===== src/rtl/fmrv32im_uart_pkg.sv =====
// fmrv32im_uart_pkg: register map, STATUS bit positions, response codes and FSM states for the AXI-Lite UART
package fmrv32im_uart_pkg;
   localparam logic [1:0] REG_DATA   = 2'd0;
   localparam logic [1:0] REG_STATUS = 2'd1;
   localparam logic [1:0] REG_CTRL   = 2'd2;
   localparam logic [1:0] REG_BAUD   = 2'd3;
   localparam int ST_TX_FULL  = 0;
   localparam int ST_TX_EMPTY = 1;
   localparam int ST_RX_VALID = 2;
   localparam int ST_OVERRUN  = 3;
   localparam int ST_FRM_ERR  = 4;
   localparam logic [1:0] RESP_OKAY   = 2'b00;
   localparam logic [1:0] RESP_SLVERR = 2'b10;
   typedef enum logic [1:0] {TX_IDLE, TX_START, TX_DATA, TX_STOP} tx_state_t;
   typedef enum logic [1:0] {RX_IDLE, RX_START, RX_DATA, RX_STOP} rx_state_t;
endpackage


===== src/rtl/fmrv32im_sync_fifo.sv =====
// fmrv32im_sync_fifo: single-clock FIFO with full/empty flags; push and pop in one cycle keep the count
module fmrv32im_sync_fifo #(
   parameter int W          = 8,
   parameter int DEPTH_LOG2 = 4
) (
   input  logic                clk_i,
   input  logic                rst_i,
   input  logic                push_i,
   input  logic [W-1:0]        data_i,
   input  logic                pop_i,
   output logic [W-1:0]        data_o,
   output logic                full_o,
   output logic                empty_o,
   output logic [DEPTH_LOG2:0] count_o
);
   logic [W-1:0]          mem_q [2**DEPTH_LOG2];
   logic [DEPTH_LOG2-1:0] wr_q, rd_q;
   logic [DEPTH_LOG2:0]   cnt_q;
   logic                  do_push, do_pop;
   assign do_push = push_i && !full_o;
   assign do_pop  = pop_i && !empty_o;
   assign full_o  = cnt_q[DEPTH_LOG2];
   assign empty_o = cnt_q == '0;
   assign data_o  = mem_q[rd_q];
   assign count_o = cnt_q;
   always_ff @(posedge clk_i)
      if (do_push) mem_q[wr_q] <= data_i;
   always_ff @(posedge clk_i or posedge rst_i)
      if (rst_i) begin
         wr_q  <= '0;
         rd_q  <= '0;
         cnt_q <= '0;
      end else begin
         if (do_push) wr_q <= wr_q + 1'b1;
         if (do_pop) rd_q <= rd_q + 1'b1;
         cnt_q <= cnt_q + (DEPTH_LOG2+1)'(do_push) - (DEPTH_LOG2+1)'(do_pop);
      end
endmodule


===== src/rtl/fmrv32im_axils_uart.sv =====
// fmrv32im_axils_uart: AXI4-Lite slave UART (8N1, LSB first) with TX FIFO, RX holding register
// and a registered level interrupt.
module fmrv32im_axils_uart
   import fmrv32im_uart_pkg::*;
#(
   parameter int          TX_DEPTH_LOG2 = 4,
   parameter logic [15:0] BAUD_DIV_RST  = 16'd868
) (
   input  logic        CLK,
   input  logic        RST,
   input  logic [31:0] S_AXI_AWADDR,
   input  logic [3:0]  S_AXI_AWCACHE,
   input  logic [2:0]  S_AXI_AWPROT,
   input  logic        S_AXI_AWVALID,
   output logic        S_AXI_AWREADY,
   input  logic [31:0] S_AXI_WDATA,
   input  logic [3:0]  S_AXI_WSTRB,
   input  logic        S_AXI_WVALID,
   output logic        S_AXI_WREADY,
   output logic        S_AXI_BVALID,
   input  logic        S_AXI_BREADY,
   output logic [1:0]  S_AXI_BRESP,
   input  logic [31:0] S_AXI_ARADDR,
   input  logic [3:0]  S_AXI_ARCACHE,
   input  logic [2:0]  S_AXI_ARPROT,
   input  logic        S_AXI_ARVALID,
   output logic        S_AXI_ARREADY,
   output logic [31:0] S_AXI_RDATA,
   output logic [1:0]  S_AXI_RRESP,
   output logic        S_AXI_RVALID,
   input  logic        S_AXI_RREADY,
   input  logic        UART_RXD,
   output logic        UART_TXD,
   output logic        INTERRUPT
);
   logic        awready_q, arready_q, bvalid_q, rvalid_q, txd_q, irq_q;
   logic [1:0]  bresp_q, ctrl_q;
   logic [31:0] rdata_q, rd_mux;
   logic [15:0] baud_q, tx_cnt_q, tx_div_q, rx_cnt_q, rx_div_q;
   logic [7:0]  tx_sh_q, rx_sh_q, rx_byte_q, tx_data;
   logic [2:0]  tx_bit_q, rx_bit_q;
   logic [1:0]  rx_sync_q;
   logic        rx_prev_q, rx_valid_q, overrun_q, frm_err_q;
   logic [4:0]  status;
   logic [1:0]  wa, ra;
   logic        wr_en, rd_en, wr_any, push, rx_pop, st_clr, tx_full, tx_empty, tx_bnd, tx_pop, rx_bnd, rxs;
   logic [TX_DEPTH_LOG2:0] tx_count;
   tx_state_t   tx_q;
   rx_state_t   rx_q;
   assign S_AXI_AWREADY = awready_q;
   assign S_AXI_WREADY  = awready_q;
   assign S_AXI_ARREADY = arready_q;
   assign S_AXI_BVALID  = bvalid_q;
   assign S_AXI_BRESP   = bresp_q;
   assign S_AXI_RVALID  = rvalid_q;
   assign S_AXI_RDATA   = rdata_q;
   assign S_AXI_RRESP   = RESP_OKAY;
   assign UART_TXD      = txd_q;
   assign INTERRUPT     = irq_q;
   assign wa     = S_AXI_AWADDR[3:2];
   assign ra     = S_AXI_ARADDR[3:2];
   assign wr_en  = awready_q && S_AXI_AWVALID && S_AXI_WVALID;
   assign rd_en  = arready_q && S_AXI_ARVALID;
   assign wr_any = wr_en && |S_AXI_WSTRB;
   assign push   = wr_any && wa == REG_DATA && !tx_full;
   assign rx_pop = rd_en && ra == REG_DATA;
   assign st_clr = rd_en && ra == REG_STATUS;
   assign rxs    = rx_sync_q[1];
   assign tx_bnd = tx_cnt_q == tx_div_q - 16'd1;
   assign tx_pop = !tx_empty && (tx_q == TX_IDLE || (tx_q == TX_STOP && tx_bnd));
   // the start bit is sampled mid-bit so that every later sample lands in the middle of its bit
   assign rx_bnd = rx_cnt_q == (rx_q == RX_START ? {1'b0, rx_div_q[15:1]} : rx_div_q - 16'd1);
   always_comb begin
      status              = '0;
      status[ST_TX_FULL]  = tx_full;
      status[ST_TX_EMPTY] = tx_empty;
      status[ST_RX_VALID] = rx_valid_q;
      status[ST_OVERRUN]  = overrun_q;
      status[ST_FRM_ERR]  = frm_err_q;
   end
   assign rd_mux = ra == REG_DATA   ? {24'd0, rx_valid_q ? rx_byte_q : 8'd0} :
                   ra == REG_STATUS ? {27'd0, status} :
                   ra == REG_CTRL   ? {30'd0, ctrl_q} : {16'd0, baud_q};
   fmrv32im_sync_fifo #(.W(8), .DEPTH_LOG2(TX_DEPTH_LOG2)) u_tx_fifo (
      .clk_i(CLK), .rst_i(RST), .push_i(push), .data_i(S_AXI_WDATA[7:0]), .pop_i(tx_pop),
      .data_o(tx_data), .full_o(tx_full), .empty_o(tx_empty), .count_o(tx_count)
   );
   always_ff @(posedge CLK or posedge RST)
      if (RST) begin
         awready_q <= 1'b0;
         arready_q <= 1'b0;
         bvalid_q  <= 1'b0;
         rvalid_q  <= 1'b0;
         bresp_q   <= RESP_OKAY;
         rdata_q   <= '0;
         ctrl_q    <= '0;
         baud_q    <= BAUD_DIV_RST;
         irq_q     <= 1'b0;
      end else begin
         awready_q <= S_AXI_AWVALID && S_AXI_WVALID && !bvalid_q && !awready_q;
         arready_q <= S_AXI_ARVALID && !rvalid_q && !arready_q;
         if (wr_en) begin
            bvalid_q <= 1'b1;
            bresp_q  <= (wa == REG_DATA && tx_full) ? RESP_SLVERR : RESP_OKAY;
         end else if (S_AXI_BREADY) bvalid_q <= 1'b0;
         if (rd_en) begin
            rvalid_q <= 1'b1;
            rdata_q  <= rd_mux;
         end else if (S_AXI_RREADY) rvalid_q <= 1'b0;
         if (wr_any && wa == REG_CTRL) ctrl_q <= S_AXI_WDATA[1:0];
         if (wr_any && wa == REG_BAUD) baud_q <= S_AXI_WDATA[15:1] == '0 ? 16'd2 : S_AXI_WDATA[15:0];
         irq_q <= (ctrl_q[0] && rx_valid_q) || (ctrl_q[1] && tx_empty && tx_q == TX_IDLE);
      end
   always_ff @(posedge CLK or posedge RST)
      if (RST) begin
         tx_q     <= TX_IDLE;
         txd_q    <= 1'b1;
         tx_cnt_q <= '0;
         tx_div_q <= BAUD_DIV_RST;
         tx_bit_q <= '0;
         tx_sh_q  <= '0;
      end else if (tx_pop) begin
         tx_q     <= TX_START;
         txd_q    <= 1'b0;
         tx_sh_q  <= tx_data;
         tx_cnt_q <= '0;
         tx_div_q <= baud_q;
      end else if (tx_q != TX_IDLE) begin
         if (!tx_bnd) tx_cnt_q <= tx_cnt_q + 16'd1;
         else begin
            tx_cnt_q <= '0;
            tx_div_q <= baud_q;
            if (tx_q == TX_STOP) begin
               tx_q  <= TX_IDLE;
               txd_q <= 1'b1;
            end else if (tx_q == TX_DATA && tx_bit_q == 3'd7) begin
               tx_q  <= TX_STOP;
               txd_q <= 1'b1;
            end else begin
               tx_q     <= TX_DATA;
               tx_bit_q <= tx_q == TX_START ? 3'd0 : tx_bit_q + 3'd1;
               txd_q    <= tx_sh_q[0];
               tx_sh_q  <= tx_sh_q >> 1;
            end
         end
      end
   // host-side pop/clear come first so a byte or error landing in the same cycle wins
   always_ff @(posedge CLK or posedge RST)
      if (RST) begin
         rx_sync_q  <= 2'b11;
         rx_prev_q  <= 1'b1;
         rx_q       <= RX_IDLE;
         rx_cnt_q   <= '0;
         rx_div_q   <= BAUD_DIV_RST;
         rx_bit_q   <= '0;
         rx_sh_q    <= '0;
         rx_byte_q  <= '0;
         rx_valid_q <= 1'b0;
         overrun_q  <= 1'b0;
         frm_err_q  <= 1'b0;
      end else begin
         rx_sync_q <= {rx_sync_q[0], UART_RXD};
         rx_prev_q <= rxs;
         if (rx_pop) rx_valid_q <= 1'b0;
         if (st_clr) begin
            overrun_q <= 1'b0;
            frm_err_q <= 1'b0;
         end
         if (rx_q == RX_IDLE) begin
            if (rx_prev_q && !rxs) begin
               rx_q     <= RX_START;
               rx_cnt_q <= '0;
               rx_div_q <= baud_q;
            end
         end else if (!rx_bnd) rx_cnt_q <= rx_cnt_q + 16'd1;
         else begin
            rx_cnt_q <= '0;
            if (rx_q == RX_START) begin
               rx_q     <= rxs ? RX_IDLE : RX_DATA;
               rx_bit_q <= '0;
            end else if (rx_q == RX_DATA) begin
               rx_sh_q  <= {rxs, rx_sh_q[7:1]};
               rx_bit_q <= rx_bit_q + 3'd1;
               if (rx_bit_q == 3'd7) rx_q <= RX_STOP;
            end else begin
               rx_q <= RX_IDLE;
               if (!rxs) frm_err_q <= 1'b1;
               else if (rx_valid_q && !rx_pop) overrun_q <= 1'b1;
               else begin
                  rx_byte_q  <= rx_sh_q;
                  rx_valid_q <= 1'b1;
               end
            end
         end
      end
   logic unused;
   assign unused = ^{S_AXI_AWADDR[31:4], S_AXI_AWADDR[1:0], S_AXI_ARADDR[31:4], S_AXI_ARADDR[1:0],
                     S_AXI_AWCACHE, S_AXI_ARCACHE, S_AXI_AWPROT, S_AXI_ARPROT, S_AXI_WDATA[31:16], tx_count};
endmodule

===== config.mk =====
export PLATFORM = ihp-sg13g2
export DESIGN_NAME = fmrv32im_axils_uart
export DESIGN_NICKNAME = d
export VERILOG_FILES = /design/src/rtl/fmrv32im_uart_pkg.sv /design/src/rtl/fmrv32im_sync_fifo.sv /design/src/rtl/fmrv32im_axils_uart.sv
export SDC_FILE = /design/constraint.sdc
export NUM_CORES = 1
export LEC_CHECK = 0
export ABC_AREA = 0
export CORE_MARGIN = 24
export CORE_UTILIZATION = 40
export CTS_CLUSTER_DIAMETER = 30
export DETAILED_ROUTE_END_ITERATION = 10
export DONT_BUFFER_PORTS = 1
export PLACE_DENSITY = 0.61
export SLEW_MARGIN = 10
export SYNTH_ARGS = -nofsm -noshare
export SYNTH_HDL_FRONTEND = slang
export SYNTH_SLANG_ARGS = --single-unit

===== constraint.sdc =====
create_clock -name CLK -period 5.1 [get_ports CLK]
set_input_delay 0.765 -clock CLK [delete_from_list [all_inputs] [get_ports CLK]]
set_output_delay 0.765 -clock CLK [all_outputs]
set_load 0.02 [all_outputs]

Yosys cells after proc, flatten, opt, wreduce, memory -nomap -nowiden --
Memories as Yosys holds them, arrays and structs flattened. Index checks and enable logic that the tools add are counted.
Word-level totals: bits in registers 175, bits in writable memories 128, bits of input ports 122, output and inout bits 43, memories kept 1
Memories:
- u_tx_fifo.mem_q | depth 16, width 8, rd ports 1, clocked after memory_dff 0, write ports 1, line fmrv32im_sync_fifo.sv:16 | logic [W-1:0] mem_q [2**DEPTH_LOG2];
Operators by class: $add $sub $neg 10, eq/ne operators 17, mux-type cells 67, bitwise operators 7, reductions and logical operators 58
Operators with widths (count):
- two-way mux 16 bit | 14
- two-way mux 8 bit | 6
- adder 16 x 1 -> 16 bit (second input constant) | 2
- == test 16 bit | 2
- two-way mux 1 bit | 32
- subtractor 16 x 1 -> 16 bit (second input constant) | 2
- logical AND 1 bit | 26
- two-way mux 2 bit | 12
- zero test 15 bit | 1
- nonzero test 2 bit | 7
- == test 2 bit (second input constant) | 6
- two-way mux 3 bit | 3
- adder 4 x 1 -> 4 bit (second input constant) | 2
- zero test 1 bit | 8
- zero test 2 bit | 4
- AND reduction 4 bit | 2
- inverter 1 bit | 7
- adder 3 x 1 -> 3 bit (second input constant) | 2
- == test 2 x 1 -> 1 bit (second input constant) | 3
- == test 3 bit (second input constant) | 2
- != test 2 x 1 -> 1 bit (second input constant) | 3
- AND reduction 3 bit | 2
- AND reduction 6 bit | 1
- adder 5 x 1 -> 5 bit | 1
- 7 further kinds | 9

Logic depth before layout (Yosys ltp) --
Gate-level depths: netlist (run 1).
depth after elaboration 10, depth in mapped cells 14, depth with buffers taken out 9

By module --
Synthesis (run 1) repeated with hierarchy kept, for this count alone.
Second synthesis, totals: cell total of the unflattened synthesis 1436, area, all modules 27713.6 um^2
Modules (own cells, without submodules):
- fmrv32im_axils_uart | times used 1, cells an instance 955, area an instance 15564.6 um^2, sequential area each 7103.4 um^2
- fmrv32im_sync_fifo | times used 1, cells an instance 481, area an instance 12149.1 um^2, sequential area each 6907.4 um^2

Worst setup path before layout (run 1) --
OpenSTA, ideal clock, no wires.
path kind input -> register, start in S_AXI_WVALID, end mem u_tx_fifo.mem_q[15][0], arrival time 1.949 ns, setup slack 3.033 ns, cell stages on the path 9, path buffers 2, path through nand3_1 nor2_1 and2_1 buf_1 nand2_1 nor2_1 nand3_1 buf_1 mux2_1
Between the ends: longest elaborated chain between the ends 7
RTL lines:
- start: declaration | line fmrv32im_axils_uart.sv:18 | input logic S_AXI_WVALID,
- logical AND 1 bit | line fmrv32im_axils_uart.sv:62 | assign wr_en = awready_q && S_AXI_AWVALID && S_AXI_WVALID;
- logical AND 1 bit | line fmrv32im_axils_uart.sv:64 | assign wr_any = wr_en && |S_AXI_WSTRB;
- logical AND 1 bit (2 in a row) | line fmrv32im_axils_uart.sv:65 | assign push = wr_any && wa == REG_DATA && !tx_full;
- logical AND 1 bit | line fmrv32im_sync_fifo.sv:20 | assign do_push = push_i && !full_o;
- two-way mux 1 bit | line fmrv32im_sync_fifo.sv:27 | if (do_push) mem_q[wr_q] <= data_i;
- two-way mux 1 bit (not written as such) | line fmrv32im_sync_fifo.sv:27
- end: declaration | line fmrv32im_sync_fifo.sv:16
No other way between the ends.

Final worst setup path (run 1) --
start reg tx_div_q[2], end reg tx_sh_q[0]
Between the ends: longest elaborated chain between the ends 7, elaborated cells between the ends (all ways) 11, those cells by class add/sub (1); eq/ne (3); mux (1); reduce/logical (6)
RTL lines:
- start: declaration | line fmrv32im_axils_uart.sv:39 | logic [15:0] baud_q, tx_cnt_q, tx_div_q, rx_cnt_q, rx_div_q;
- start signal: assignment | line fmrv32im_axils_uart.sv:127 | tx_div_q <= baud_q;
- start signal: assignment | line fmrv32im_axils_uart.sv:132 | tx_div_q <= baud_q;
- subtractor 16 x 1 -> 16 bit * | line fmrv32im_axils_uart.sv:69 | assign tx_bnd = tx_cnt_q == tx_div_q - 16'd1;
- == test 16 bit * | line fmrv32im_axils_uart.sv:69
- logical AND 1 bit | line fmrv32im_axils_uart.sv:70 | assign tx_pop = !tx_empty && (tx_q == TX_IDLE || (tx_q == TX_STOP && tx_bnd));
- logical OR 1 bit | line fmrv32im_axils_uart.sv:70
- logical AND 1 bit | line fmrv32im_axils_uart.sv:70
- != test 2 x 1 -> 1 bit (no line) / nonzero test 2 bit (equally long branches)
- AND reduction 4 bit (no line)
- end signal: assignment | line fmrv32im_axils_uart.sv:125 | tx_sh_q <= tx_data;
- end signal: assignment | line fmrv32im_axils_uart.sv:143 | tx_sh_q <= tx_sh_q >> 1;
- end: declaration | line fmrv32im_axils_uart.sv:40 | logic [7:0] tx_sh_q, rx_sh_q, rx_byte_q, tx_data;
Mark *: on every way between the ends. The rest lies on a longest branch, timed or not. A chain may end at the register's enable or synchronous reset.

==> summary.md, run 1 <==
| Metric | Value |
|---|---|
| Post-synth top area share | `52.90%` |
| Clock transition at path regs | `20 ps` |
| N_diodes | `0` |
| Worst vdd ir | `2.740 mV` |
| Hold Path Class | `reg2reg` |
| Crit path launch type | `register` |
| HP Start | `rx_sync_q[0]` |
| Max-Cap Viols | `0` |
| Final min period | `2696 ps` |
| Ports | `165` |
| Hold depth | `0` |
| CP Capture Type | `register` |
| Postcts setup bufs | `0` |
| Clk_skew | `8.759 ps` |
| Area grow syn2layout | `22.44%` |
| Setup violators final | `0` |
| Starting Density | `40.65%` |
| Post-CTS sizing | `0` |
| Crit path DAT | `2980 ps` |
| Root Driver | `buf_8` |
| DR pass1 iterations | `4` |
| Pins over their fanout limit | `1` |
| Outcome | `finished, violations left` |
| RSZ-0062 raised after global routing | `false` |
| First-pass GRT wire length | `72010 µm` |
| Area leader, netlist | `dfrbpq_1` |
| Final Hold Fails | `0` |
| DR WL/cell | `30.83 µm` |
| Starting DRT DRC Count | `346` |
| Clock Sinks | `286` |
| Gr ovfl total | `0` |
| Vias in the first global route | `10110` |
| Synth Cell Area | `26490 µm²` |
| Die W | `305.3 µm` |
| Metal4 usage | `0.02284%` |
| Share of layout cells above drive strength 1 | `9.974%` |
| Metal3 usage | `10.36%` |
| Antenna violations before repair | `0` |
| Max transition margin | `55.42%` |
| Leakage | `2326 nW` |
| Post-detail-place hpwl | `33310 µm` |
| Final setup TNS | `0 ps` |
| Top cells by area, synth | `dfrbpq_1, mux2_1, mux4_1, buf_1, nand2_1` |
| Gpl congestion | `0.4907` |
| PwrDens | `251.0 nW/µm²` |
| Non-filler cells, final | `1524` |
| Mapped Cells | `1287` |
| Fmax | `371.0 MHz` |
| GR peak layer | `Metal2` |
| Pins over their slew limit | `0` |
| Req. time, crit path | `5390 ps` |
| CTS H-tree depth | `4` |
| CTS tree | `done` |
| Worst-margin pin slew | `1118 ps` |
| Die height | `305.3 µm` |
| PortBufs | `0` |
| Sequential share of the synthesized area | `52.90%` |
| DP Cell Count | `1357` |
| Avg Synthesized Cell Area | `20.58 µm²` |
| Hold path endpoint | `rx_sync_q[1]` |
| Critical setup path kind | `reg2reg` |
| Row count | `67` |
| Fin nets | `1581` |
| Vias | `9507` |
| CTS Hold Bufs | `0` |
| Die area | `93230 µm²` |
| Bufs on Longest Clock Path | `3` |
| R2R depth | `11` |
| R2R setup slack | `2400 ps` |
| Commonest cells after routing, fill and taps aside | `dfrbpq_1, mux2_1, tiehi` |
| Post-Route WL | `46980 µm` |
| Drt drc | `0` |
| Tap cells | `0` |
| Metal2 usage | `16.59%` |
| Largest net degree at the start of global routing | `20` |
| Warnings from Yosys | `1` |
| Leading cell type in the layout, fill and taps excluded | `dfrbpq_1` |
| Worst-Skew Late Latency | `410 ps` |
| GRT Total Usage | `6.586%` |
| Failing checks | `fanout limit` |
| CP Max Fanout | `8` |
| Via density | `6.238` |
| Total CTS buffers | `100` |
| Area of the core | `65160 µm²` |
| Worst reg2reg endpoint | `tx_sh_q[0]` |
| Yosys cell types | `38` |
| Final period util | `52.86%` |
| Synthesis-stage register bit count | `286` |
| Reg2reg start | `tx_div_q[2]` |
| Post-route ant nets | `0` |
==> report_power, final <==
| part | switching, mW | internal (mW) |
|---|---|---|
| registers | 0.133 | 3.23 |
| clock network | 1.11 | 3.36 |
| logic | 0.166 | 0.144 |
==> worst max-delay path, stage by stage, from the launching register on <==
cell	delay, ps
dfrbpq_1	230
nor2b_2	200
and4_1	190
buf_1	160
nand4_1	120
nand3b_1	90
nand4_1	290
o21ai_1	470
buf_1	260
buf_1	240
mux2_1	220
mux2_1	110
==> logic make-up after synthesis <==
group,count (synthesis),share of synthesized area (%)
xor+xnor,65,3.562
other cells,2,0.05480
flops,286,52.90
simple gates,366,12.61
compound gates,119,4.538
buf+inv,193,5.706
mux,256,20.63
==> synth_stat cells, drive strengths merged <==
cell and number:
a21o 4, a21oi 28, a221oi 12, a22oi 24, and2 20, and3 9
and4 10, buf 149, dfrbpq 286, inv 44, mux2 215, mux4 41
nand2 76, nand2b 20, nand3 40, nand3b 6, nand4 18, nor2 72
nor2b 30, nor3 31, nor4 20, o21ai 51, or2 6, or3 2
or4 6, tiehi 1, tielo 1, xnor2 36, xor2 29
==> per-stage QoR <==
stage	cell area [µm²]	hold slack (ps)	setup slack (ps)	utilization, %	total power, mW
after detailed placement	26810	187.0	2436	41.14	3.685
after floorplan	27540	183.6	1438	-	3.641
final	32430	192.9	2404	49.77	8.140
after CTS	32430	191.3	2427	49.77	8.163
after global placement	26810	185.9	2466	41.14	3.677
after global routing	32430	197.1	2170	49.77	8.342
==> layout make-up <==
class / count / area, µm²
Timing Repair Buffer: 74 / 537.1
Inverter: 44 / 239.5
Sequential cell: 286 / 14010
Tie cell: 147 / 1067
Clock inverter: 44 / 286.7
Clock buffer: 123 / 5340
Multi-Input combinational cell: 806 / 10950
Fill cell: 3398 / 32730
==> worst max path at each step <==
stage,endpoint,startpoint,cells after the start,slack [ps]
2_1_floorplan,INTERRUPT,RST,1,1440
3_3_place_gp,u_tx_fifo.mem_q[15][0],S_AXI_WVALID,7,2470
3_5_place_dp,tx_sh_q[0],tx_div_q[2],11,2440
4_1_cts,tx_sh_q[2],tx_div_q[2],11,2430
5_1_grt,u_tx_fifo.rd_q[3],tx_div_q[2],11,2170
6_report,tx_sh_q[0],tx_div_q[2],11,2400
==> flip-flops by register name (all words and copies together) (netlist names), 2 cells and up <==
register,count
u_tx_fifo.count_o,5
S_AXI_RDATA,16
rx_div_q,16
tx_sh_q,8
tx_bit_q,3
u_tx_fifo.wr_q,4
rx_byte_q,8
ctrl_q,2
baud_q,16
tx_q,2
u_tx_fifo.rd_q,4
rx_cnt_q,16
rx_sync_q,2
rx_q,2
rx_sh_q,8
tx_div_q,16
u_tx_fifo.mem_q,128
rx_bit_q,3
tx_cnt_q,16
==> per-layer routing <==
metal | part of all wire, % | routed length [µm]
Metal2 | 56 | 26240
Metal3 | 43 | 20250
Metal4 | 1.1 | 494
Metal5 | 0 | 0
No activity file was read; power rests on OpenSTA's default activity.
==> run 2, diff against run 1 <==
--- a/config.mk
+++ b/config.mk
@@ -5,13 +5,13 @@
 export SDC_FILE = /design/constraint.sdc
 export NUM_CORES = 1
 export LEC_CHECK = 0
-export ABC_AREA = 0
+export ABC_AREA = 1
 export CORE_MARGIN = 24
 export CORE_UTILIZATION = 40
 export CTS_CLUSTER_DIAMETER = 30
 export DETAILED_ROUTE_END_ITERATION = 10
 export DONT_BUFFER_PORTS = 1
-export PLACE_DENSITY = 0.61
+export PLACE_DENSITY = 0.63
 export SLEW_MARGIN = 10
 export SYNTH_ARGS = -nofsm -noshare
 export SYNTH_HDL_FRONTEND = slang
==> constraint.sdc (replaced) <==
create_clock -name CLK -period 2.3 [get_ports CLK]
set_input_delay 0.345 -clock CLK [delete_from_list [all_inputs] [get_ports CLK]]
set_output_delay 0.345 -clock CLK [all_outputs]
set_load 0.02 [all_outputs]
==> run 2 against run 1 <==
Against the previous run:
- the run ends with fanout limit, setup timing unresolved
- sequential power increased by 120%
- setup slack got worse by 2400 ps
- power increased by 130%
- global-route usage increased by 0.82 points
- count of clock-buffer cells in the layout decreased by 4
- die area decreased by 3.8%
- sequential share of layout area decreased by 0.96 points
- register-to-register slack got worse by 2400 ps
- critical path type unchanged
==> summary.md, run 2 <==
| Metric | Value |
|---|---|
| DR top layer | `Metal5` |
| Warnings from Yosys | `1 (unchanged)` |
| CTS H-tree depth | `4 (unchanged)` |
| RSZ-0062 raised after global routing | `true` |
| Mapped Cells | `1615 (+25%)` |
| Largest register FFs | `128 (unchanged)` |
| DP Area | `26900 µm² (+0.35%)` |
| Bufs on Longest Clock Path | `3 (unchanged)` |
| XOR/XNOR share of the synthesized area | `2.984% (-0.58 points)` |
| Total CTS buffers | `98 (-2.0%)` |
| Pins over their slew limit | `0 (unchanged)` |
| PwrDens | `553.1 nW/µm² (+120%)` |
| Starting DRT DRC Count | `613 (+77%)` |
| Fmax | `426.4 MHz (+15%)` |
| Reg2reg start | `rx_div_q[1]` |
| PnR worst setup slack | `-44.97 ps (-2449 ps)` |
| Via density | `5.797 (-7.1%)` |
| Worst vdd ir | `14.84 mV (+440%)` |
| Post-Place Worst Slack | `-51.80 ps (-2488 ps)` |
| WL Metal4 | `1760 µm (+260%)` |
| Post-detail-place hpwl | `37280 µm (+12%)` |
| Synthesis-stage register bit count | `286 (unchanged)` |
| CP Capture Type | `register` |
| Vias | `11820 (+24%)` |
| CP Max Fanout | `8 (unchanged)` |
| Compound-Gate Fraction of Synth Area | `13.56% (+9.0 points)` |
| Non-filler cells, final | `2039 (+34%)` |
| Antenna violations before repair | `0 (unchanged)` |
| Cells along the critical path | `nor2_2, nand2_2, nor2_2, nand3_1, nor2_2, nand3_1, nand2b_2, nor2_2, nand3_1, and2_1, a22oi_1, xnor2_1, nand4_1, buf_2, nor3_2, nand3_1, buf_2, o21ai_1` |
| Leading cell type in the layout, fill and taps excluded | `nand2_1` |
| Fill cell count | `3321 (-2.3%)` |
| Final setup TNS | `-284.5 ps (-284.5 ps)` |
| Clk_skew | `10.77 ps (+2.008 ps)` |
| Worst reg2reg endpoint | `rx_byte_q[6]` |
| Max-Cap Viols | `0 (unchanged)` |
| Fin nets | `2092 (+32%)` |
| Drt drc | `0 (unchanged)` |
| Multi-input combinational cell area | `9698 µm² (-11%)` |
| Crit path DAT | `2620 ps (-360 ps)` |
| Top cells by area, synth | `dfrbpq_1, o21ai_1, nand2_1, nand3_1, inv_1` |
| Failing checks | `fanout limit, setup timing` |
| DR WL/cell | `25.04 µm (-19%)` |
| Die area | `89680 µm² (-3.8%)` |
| Ports | `165 (unchanged)` |
| Post-Route WL | `51060 µm (+8.7%)` |
| Sequential share of the synthesized area | `55.39% (+2.5 points)` |
| Row count | `65 (-3.0%)` |
| Synth Cell Area | `25290 µm² (-4.5%)` |
| Critical setup path kind | `reg2reg` |
| Post-synth top cells | `nand2_1, dfrbpq_1, o21ai_1` |
| Final period util | `102.0% (+49 points)` |
| Req. time, crit path | `2580 ps (-2810 ps)` |
| CTS tree | `done` |
| Hold path endpoint | `baud_q[14]` |
| Pins over their fanout limit | `1 (unchanged)` |
| Gpl congestion | `0.4930 (+0.47%)` |
| Most frequent cell after synthesis | `nand2_1` |
| Primary FF master, synth | `dfrbpq_1` |
| DP Cell Count | `1835 (+35%)` |
| Most flop-heavy register | `u_tx_fifo.mem_q` |
| Leakage | `2039 nW (-12%)` |
| Simple-Gate Fraction of Synth Area | `21.24% (+8.6 points)` |
| Wl on Metal2 | `26680 µm (+1.7%)` |
| Outcome | `finished, violations left` |
| Area of the core | `61680 µm² (-5.3%)` |
| Register area | `14010 µm² (about the same)` |
| Final core occ | `53.79% (+4.0 points)` |
| Tap cells | `0 (unchanged)` |
| Main combinational cell family by area after synthesis | `simple AND/OR/NAND/NOR gates` |
| First-pass GRT wire length | `78810 µm (+9.4%)` |
| Yosys cell types | `34 (-11%)` |
| Die W | `299.5 µm (-1.9%)` |
| Post-synth top area share | `55.39% (+2.5 points)` |
| DR pass1 iterations | `5 (+1)` |
| Clock Sinks | `286 (unchanged)` |
| Design area | `33180 µm² (+2.3%)` |
| R2R setup slack | `-40 ps (-2450 ps)` |
| Clock transition at path regs | `20 ps (about the same)` |
| Final min period | `2345 ps (-350.7 ps)` |
| Largest net degree at the start of global routing | `17 (-15%)` |
| Routed wl Metal3 | `22560 µm (+11%)` |
| Vias in the first global route | `11910 (+18%)` |
| Setup violators final | `17 (+17)` |
| Post-route ant nets | `0 (unchanged)` |
| Worst-margin pin slew | `478.7 ps (-639.0 ps)` |
| Starting Density | `41.01% (+0.36 points)` |
| Crit-path max cell delay | `190 ps (-280 ps)` |
| Hold depth | `2 (+2)` |
| CP max stage cell | `dfrbpq_2` |
| Area grow syn2layout | `31.17%` |
| Crit path launch type | `register` |
| Hold Path Class | `in2reg` |
| Die height | `299.5 µm (-1.9%)` |
| R2R depth | `18 (+7)` |
| GRT Total Usage | `7.406% (+0.82 points)` |
| HP Start | `S_AXI_WDATA[14]` |
| PortBufs | `0 (unchanged)` |
| Worst-Skew Late Latency | `410 ps (about the same)` |
| Final Hold Fails | `0 (unchanged)` |
| Max transition margin | `80.91% (+25 points)` |
| Commonest cells after routing, fill and taps aside | `nand2_1, dfrbpq_1, o21ai_1` |
| Gr ovfl total | `0 (unchanged)` |
| Share of layout cells above drive strength 1 | `11.84% (+1.9 points)` |
| Avg Synthesized Cell Area | `15.66 µm² (-24%)` |
| Root Driver | `buf_8` |
| Area leader, netlist | `dfrbpq_1` |
| Post-synthesis mux area share | `0.07173% (-21 points)` |
[run 2: cell count changes after synthesis, moves of 41 or more]
cell     previous run  this run
mux2_1            214         1
inv_1              44       144
mux4_1             41         0
nand2_1            76       313
o21ai_1            51       257
nand3_1            40        98
[run 2: how the worst max path moves through the flow]
stage	start	endpoint	slack, ps	cells after the start
floorplan	rx_div_q[0]	rx_cnt_q[5]	80	18
CTS	rx_div_q[1]	rx_byte_q[6]	10	19
detailed placement	rx_div_q[1]	rx_byte_q[6]	-50	19
global placement	tx_div_q[0]	tx_sh_q[5]	20	21
global route	rx_div_q[1]	rx_byte_q[6]	-270	18
finish	rx_div_q[1]	rx_byte_q[6]	-40	18
[run 2: critical path, delay by kind of cell, from the launching register on]
kind	cells	cell delay (ps)
AO/OA/AOI/OAI	2	220
buffers and inverters	2	280
AND/OR/NAND/NOR	13	1390
flip-flops	1	190
XOR/XNOR	1	140
[run 2: cell families after synthesis]
family                    after synthesis
muxes                                   1
AOI/OAI and AO/OA                     361
DFF                                   286
and+or+nand+nor                       657
other                                   2
buffers and inverters                 256
xor gates and xnor gates               52
[run 2: what timing repair did]
action / in CTS / in global routing
setup buffers: 6 / 17
setup endpoints to repair: 34 / 93
hold endpoints to repair: 9 / 2
resized for setup: 6 / 58
pin swaps: 5 / 26
hold buffers: 10 / 2
[run 2: power breakdown]
part / internal (mW) / switching, mW / total [mW]
Clock: 7.35 / 2.47 / 9.83
Combinational: 0.470 / 0.696 / 1.17
Sequential: 7.13 / 0.226 / 7.35
Total: 15.0 / 3.40 / 18.4
[run 2: stage by stage]
stage          hold slack [ps]  power, mW
4_1_cts                  3.025      18.28
6_report                 62.44      18.35
3_5_place_dp             190.4      8.426
5_1_grt                  28.27      18.81
3_3_place_gp             185.2      8.386
2_1_floorplan            183.6      8.144
[run 2: layer usage]
| layer | track usage [%] | vias up |
|---|---|---|
| Metal1 | - | 6175 |
| Metal2 | 17.93 | 5390 |
| Metal3 | 12.03 | 254 |
| Metal4 | 0.2628 | 2 |
| Metal5 | 0 | - |
[run 2: layout make-up]
type | count | area share [%]
Tie cell | 147 | 3.216
Clock buffer | 119 | 15.81
Inverter | 145 | 2.417
Antenna cell | 3 | 0.04922
Timing Repair Buffer | 221 | 6.016
Multi-Input combinational cell | 1071 | 29.23
Clock inverter | 47 | 1.023
Sequential cell | 286 | 42.24
==> run 3, diff against run 2 <==
--- a/config.mk
+++ b/config.mk
@@ -5,10 +5,10 @@
 export SDC_FILE = /design/constraint.sdc
 export NUM_CORES = 1
 export LEC_CHECK = 0
-export ABC_AREA = 1
 export CORE_MARGIN = 24
 export CORE_UTILIZATION = 40
 export CTS_CLUSTER_DIAMETER = 30
+export CTS_CLUSTER_SIZE = 8
 export DETAILED_ROUTE_END_ITERATION = 10
 export DONT_BUFFER_PORTS = 1
 export PLACE_DENSITY = 0.63
==> run 3 against run 2 <==
Against the previous run:
- the flow finishes with violations (fanout limit)
- combinational power decreased by 35%
- sequential power rose by 1%
- critical path depth down 7
- setup slack gained 170 ps
- register-to-register slack better by 170 ps
- die area is 4.0% higher
- clock power shrank 11%
- global-route usage down 0.81 points
- largest power group unchanged
==> summary.md, run 3 (synthesis gave the netlist of run 1 again) <==
| Metric | Value |
|---|---|
| Final Hold Fails | `0 (unchanged)` |
| Crit path launch type | `register` |
| CTS tree | `done` |
| Fmax | `460.3 MHz (+7.9%)` |
| RSZ-0062 raised after global routing | `false` |
| Post-route ant nets | `0 (unchanged)` |
| Clock network power share | `51.8% (-1.8 points)` |
| Pins over their slew limit | `0 (unchanged)` |
| Vias in the first global route | `10160 (-15%)` |
| First-pass GRT wire length | `72260 µm (-8.3%)` |
| Reg2reg start | `rx_div_q[6]` |
| CP Launch Point | `rx_div_q[6]` |
| Ports | `165 (unchanged)` |
| Design area | `32270 µm² (-2.7%)` |
| Worst-margin pin slew | `414.3 ps (-64.47 ps)` |
| DR WL/cell | `30.19 µm (+21%)` |
| Worst vdd ir | `5.144 mV (-65%)` |
| Commonest cells after routing, fill and taps aside | `dfrbpq_1, mux2_1, tiehi` |
| Sequential share of power | `43.7% (+3.6 points)` |
| Gpl congestion | `0.4885 (-0.91%)` |
| Total CTS buffers | `95 (-3.1%)` |
| Bufs on Longest Clock Path | `3 (unchanged)` |
| Die area | `93230 µm² (+4.0%)` |
| DP Cell Count | `1391 (-24%)` |
| PwrDens | `525.6 nW/µm² (-5.0%)` |
| Setup violators final | `0 (-17)` |
| Clock transition at path regs | `20 ps (about the same)` |
| PortBufs | `0 (unchanged)` |
| Failing checks | `fanout limit` |
| Switching part of the total | `17.34% (-1.2 points)` |
| Leading cell type in the layout, fill and taps excluded | `dfrbpq_1` |
| CP Max Fanout | `8 (unchanged)` |
| Clock Sinks | `286 (unchanged)` |
| Largest net degree at the start of global routing | `20 (+3)` |
| Critical setup path kind | `reg2reg` |
| Post-Route WL | `47010 µm (-7.9%)` |
| CP Capture Type | `register` |
| Root Driver | `buf_8` |
| Req. time, crit path | `2580 ps (about the same)` |
| HP Start | `S_AXI_WDATA[6]` |
| Non-filler cells, final | `1557 (-24%)` |
| Max transition margin | `83.48% (+2.6 points)` |
| Fin nets | `1623 (-22%)` |
| DP Area | `27120 µm² (+0.82%)` |
| Final setup TNS | `0 ps (+284.5 ps)` |
| Internal power | `14.02 mW (-6.3%)` |
| Most flop-heavy register | `u_tx_fifo.mem_q` |
| Clk_skew | `9.016 ps (-1.752 ps)` |
| Logic pwr share | `4.4% (-2.0 points)` |
| Die W | `305.3 µm (+2.0%)` |
| Worst-Skew Late Latency | `400 ps (about the same)` |
| Area of the core | `65160 µm² (+5.6%)` |
| Gr ovfl total | `0 (unchanged)` |
| Post-detail-place hpwl | `33630 µm (-9.8%)` |
| Die height | `305.3 µm (+2.0%)` |
| Leakage | `2304 nW (+13%)` |
| Outcome | `finished, violations left` |
| Starting Density | `40.65% (-0.36 points)` |
| Tap cells | `0 (unchanged)` |
| Pins over their fanout limit | `1 (unchanged)` |
| CTS H-tree depth | `4 (unchanged)` |
| Final period util | `94.46% (-7.5 points)` |
| Antenna violations before repair | `0 (unchanged)` |
| Starting DRT DRC Count | `465 (-24%)` |
| Row count | `67 (+3.1%)` |
| GRT Total Usage | `6.597% (-0.81 points)` |
| N_diodes | `0 (-3)` |
| Share of layout cells above drive strength 1 | `9.698% (-2.1 points)` |
| DR pass1 iterations | `5 (unchanged)` |
| Via density | `6.211 (+7.1%)` |
| Hold Path Class | `in2reg` |
| Crit path DAT | `2450 ps (-170 ps)` |
| Area grow syn2layout | `21.82%` |
| Drt drc | `0 (unchanged)` |
| Max-Cap Viols | `0 (unchanged)` |
| Largest register FFs | `128 (unchanged)` |
| Final min period | `2173 ps (-172.4 ps)` |
| Vias | `9671 (-18%)` |
| Switching power | `2.941 mW (-13%)` |
[run 3: cell count changes in the layout (fill, tap and decap cells not counted), moves of 23 or more]
cell / previous run / this run
a21oi_1: 58 / 28
inv_1: 161 / 72
nand3_1: 98 / 40
buf_1: 172 / 99
o21ai_1: 257 / 51
mux2_1: 1 / 214
nand2b_1: 59 / 19
mux4_1: 0 / 41
nand2_1: 297 / 76
xor2_1: 6 / 29
[run 3: area by class of cell]
cell class | instances | area [µm²]
timing repair buffer | 121 | 1040
clock inverter | 46 | 288.5
clock buffer | 107 | 4658
multi-input combinational | 806 | 10960
tie | 147 | 1067
fill | 3512 | 32890
inverter | 44 | 241.3
sequential | 286 | 14010
[run 3: through the flow]
stage | worst slack [ps] | power, mW | utilization [%] | hold WS, ps
floorplan | 339.7 | 8.055 | - | 183.6
global placement | 162.9 | 8.177 | 41.62 | 186.7
detailed placement | 125.3 | 8.196 | 41.62 | 186.4
CTS | 105.6 | 17.00 | 49.34 | 0.08196
global route | 1.010 | 17.40 | 49.52 | 6.715
finish | 127.5 | 16.96 | 49.52 | 35.14
[run 3: power groups by stage]
stage	logic (mW)	clock network [mW]	registers [mW]
4_1_cts	0.738	8.84	7.43
3_3_place_gp	0.712	0	7.47
6_report	0.755	8.79	7.42
5_1_grt	0.840	9.09	7.46
2_1_floorplan	0.744	0	7.31
3_5_place_dp	0.724	0	7.47
[run 3: timing repair]
item | CTS | global route
endpoints found under the setup margin | 0 | 38
hold buffers | 5 | 3
setup buffers | 0 | 5
resized for setup | 0 | 1
endpoints found under the hold margin | 5 | 2
[run 3: worst paths after layout]
check / to / slack [ps] / cells after the start
max in group asynchronous: rx_sh_q[6] / 1400 / 4
min reg2reg: rx_sync_q[1] / 190 / 0
max: rx_byte_q[3] / 130 / 11
min in group asynchronous: u_tx_fifo.count_o[3] / 170 / 1
min: baud_q[6] / 40 / 1
max reg2reg: rx_byte_q[3] / 130 / 11
[run 3: per-layer routing]
layer   vias to the layer above  part of all wire [%]  track usage [%]  wire length (µm)
Metal1                     5091                     -                -                 -
Metal2                     4456                    56            16.58             26170
Metal3                      124                    43            10.42             20340
Metal4                        0                   1.1                0               502
Metal5                        -                     0                0                 0
[run 3: worst max-delay path, stage by stage, from the launching register on]
cell and delay, ps:
dfrbpq_1 220, nand3b_1 140, or4_1 300, buf_1 140
nor4_2 160, and3_1 170, nor4_1 40, mux2_2 170
nor4_2 220, and4_1 220, buf_8 100, mux2_1 160
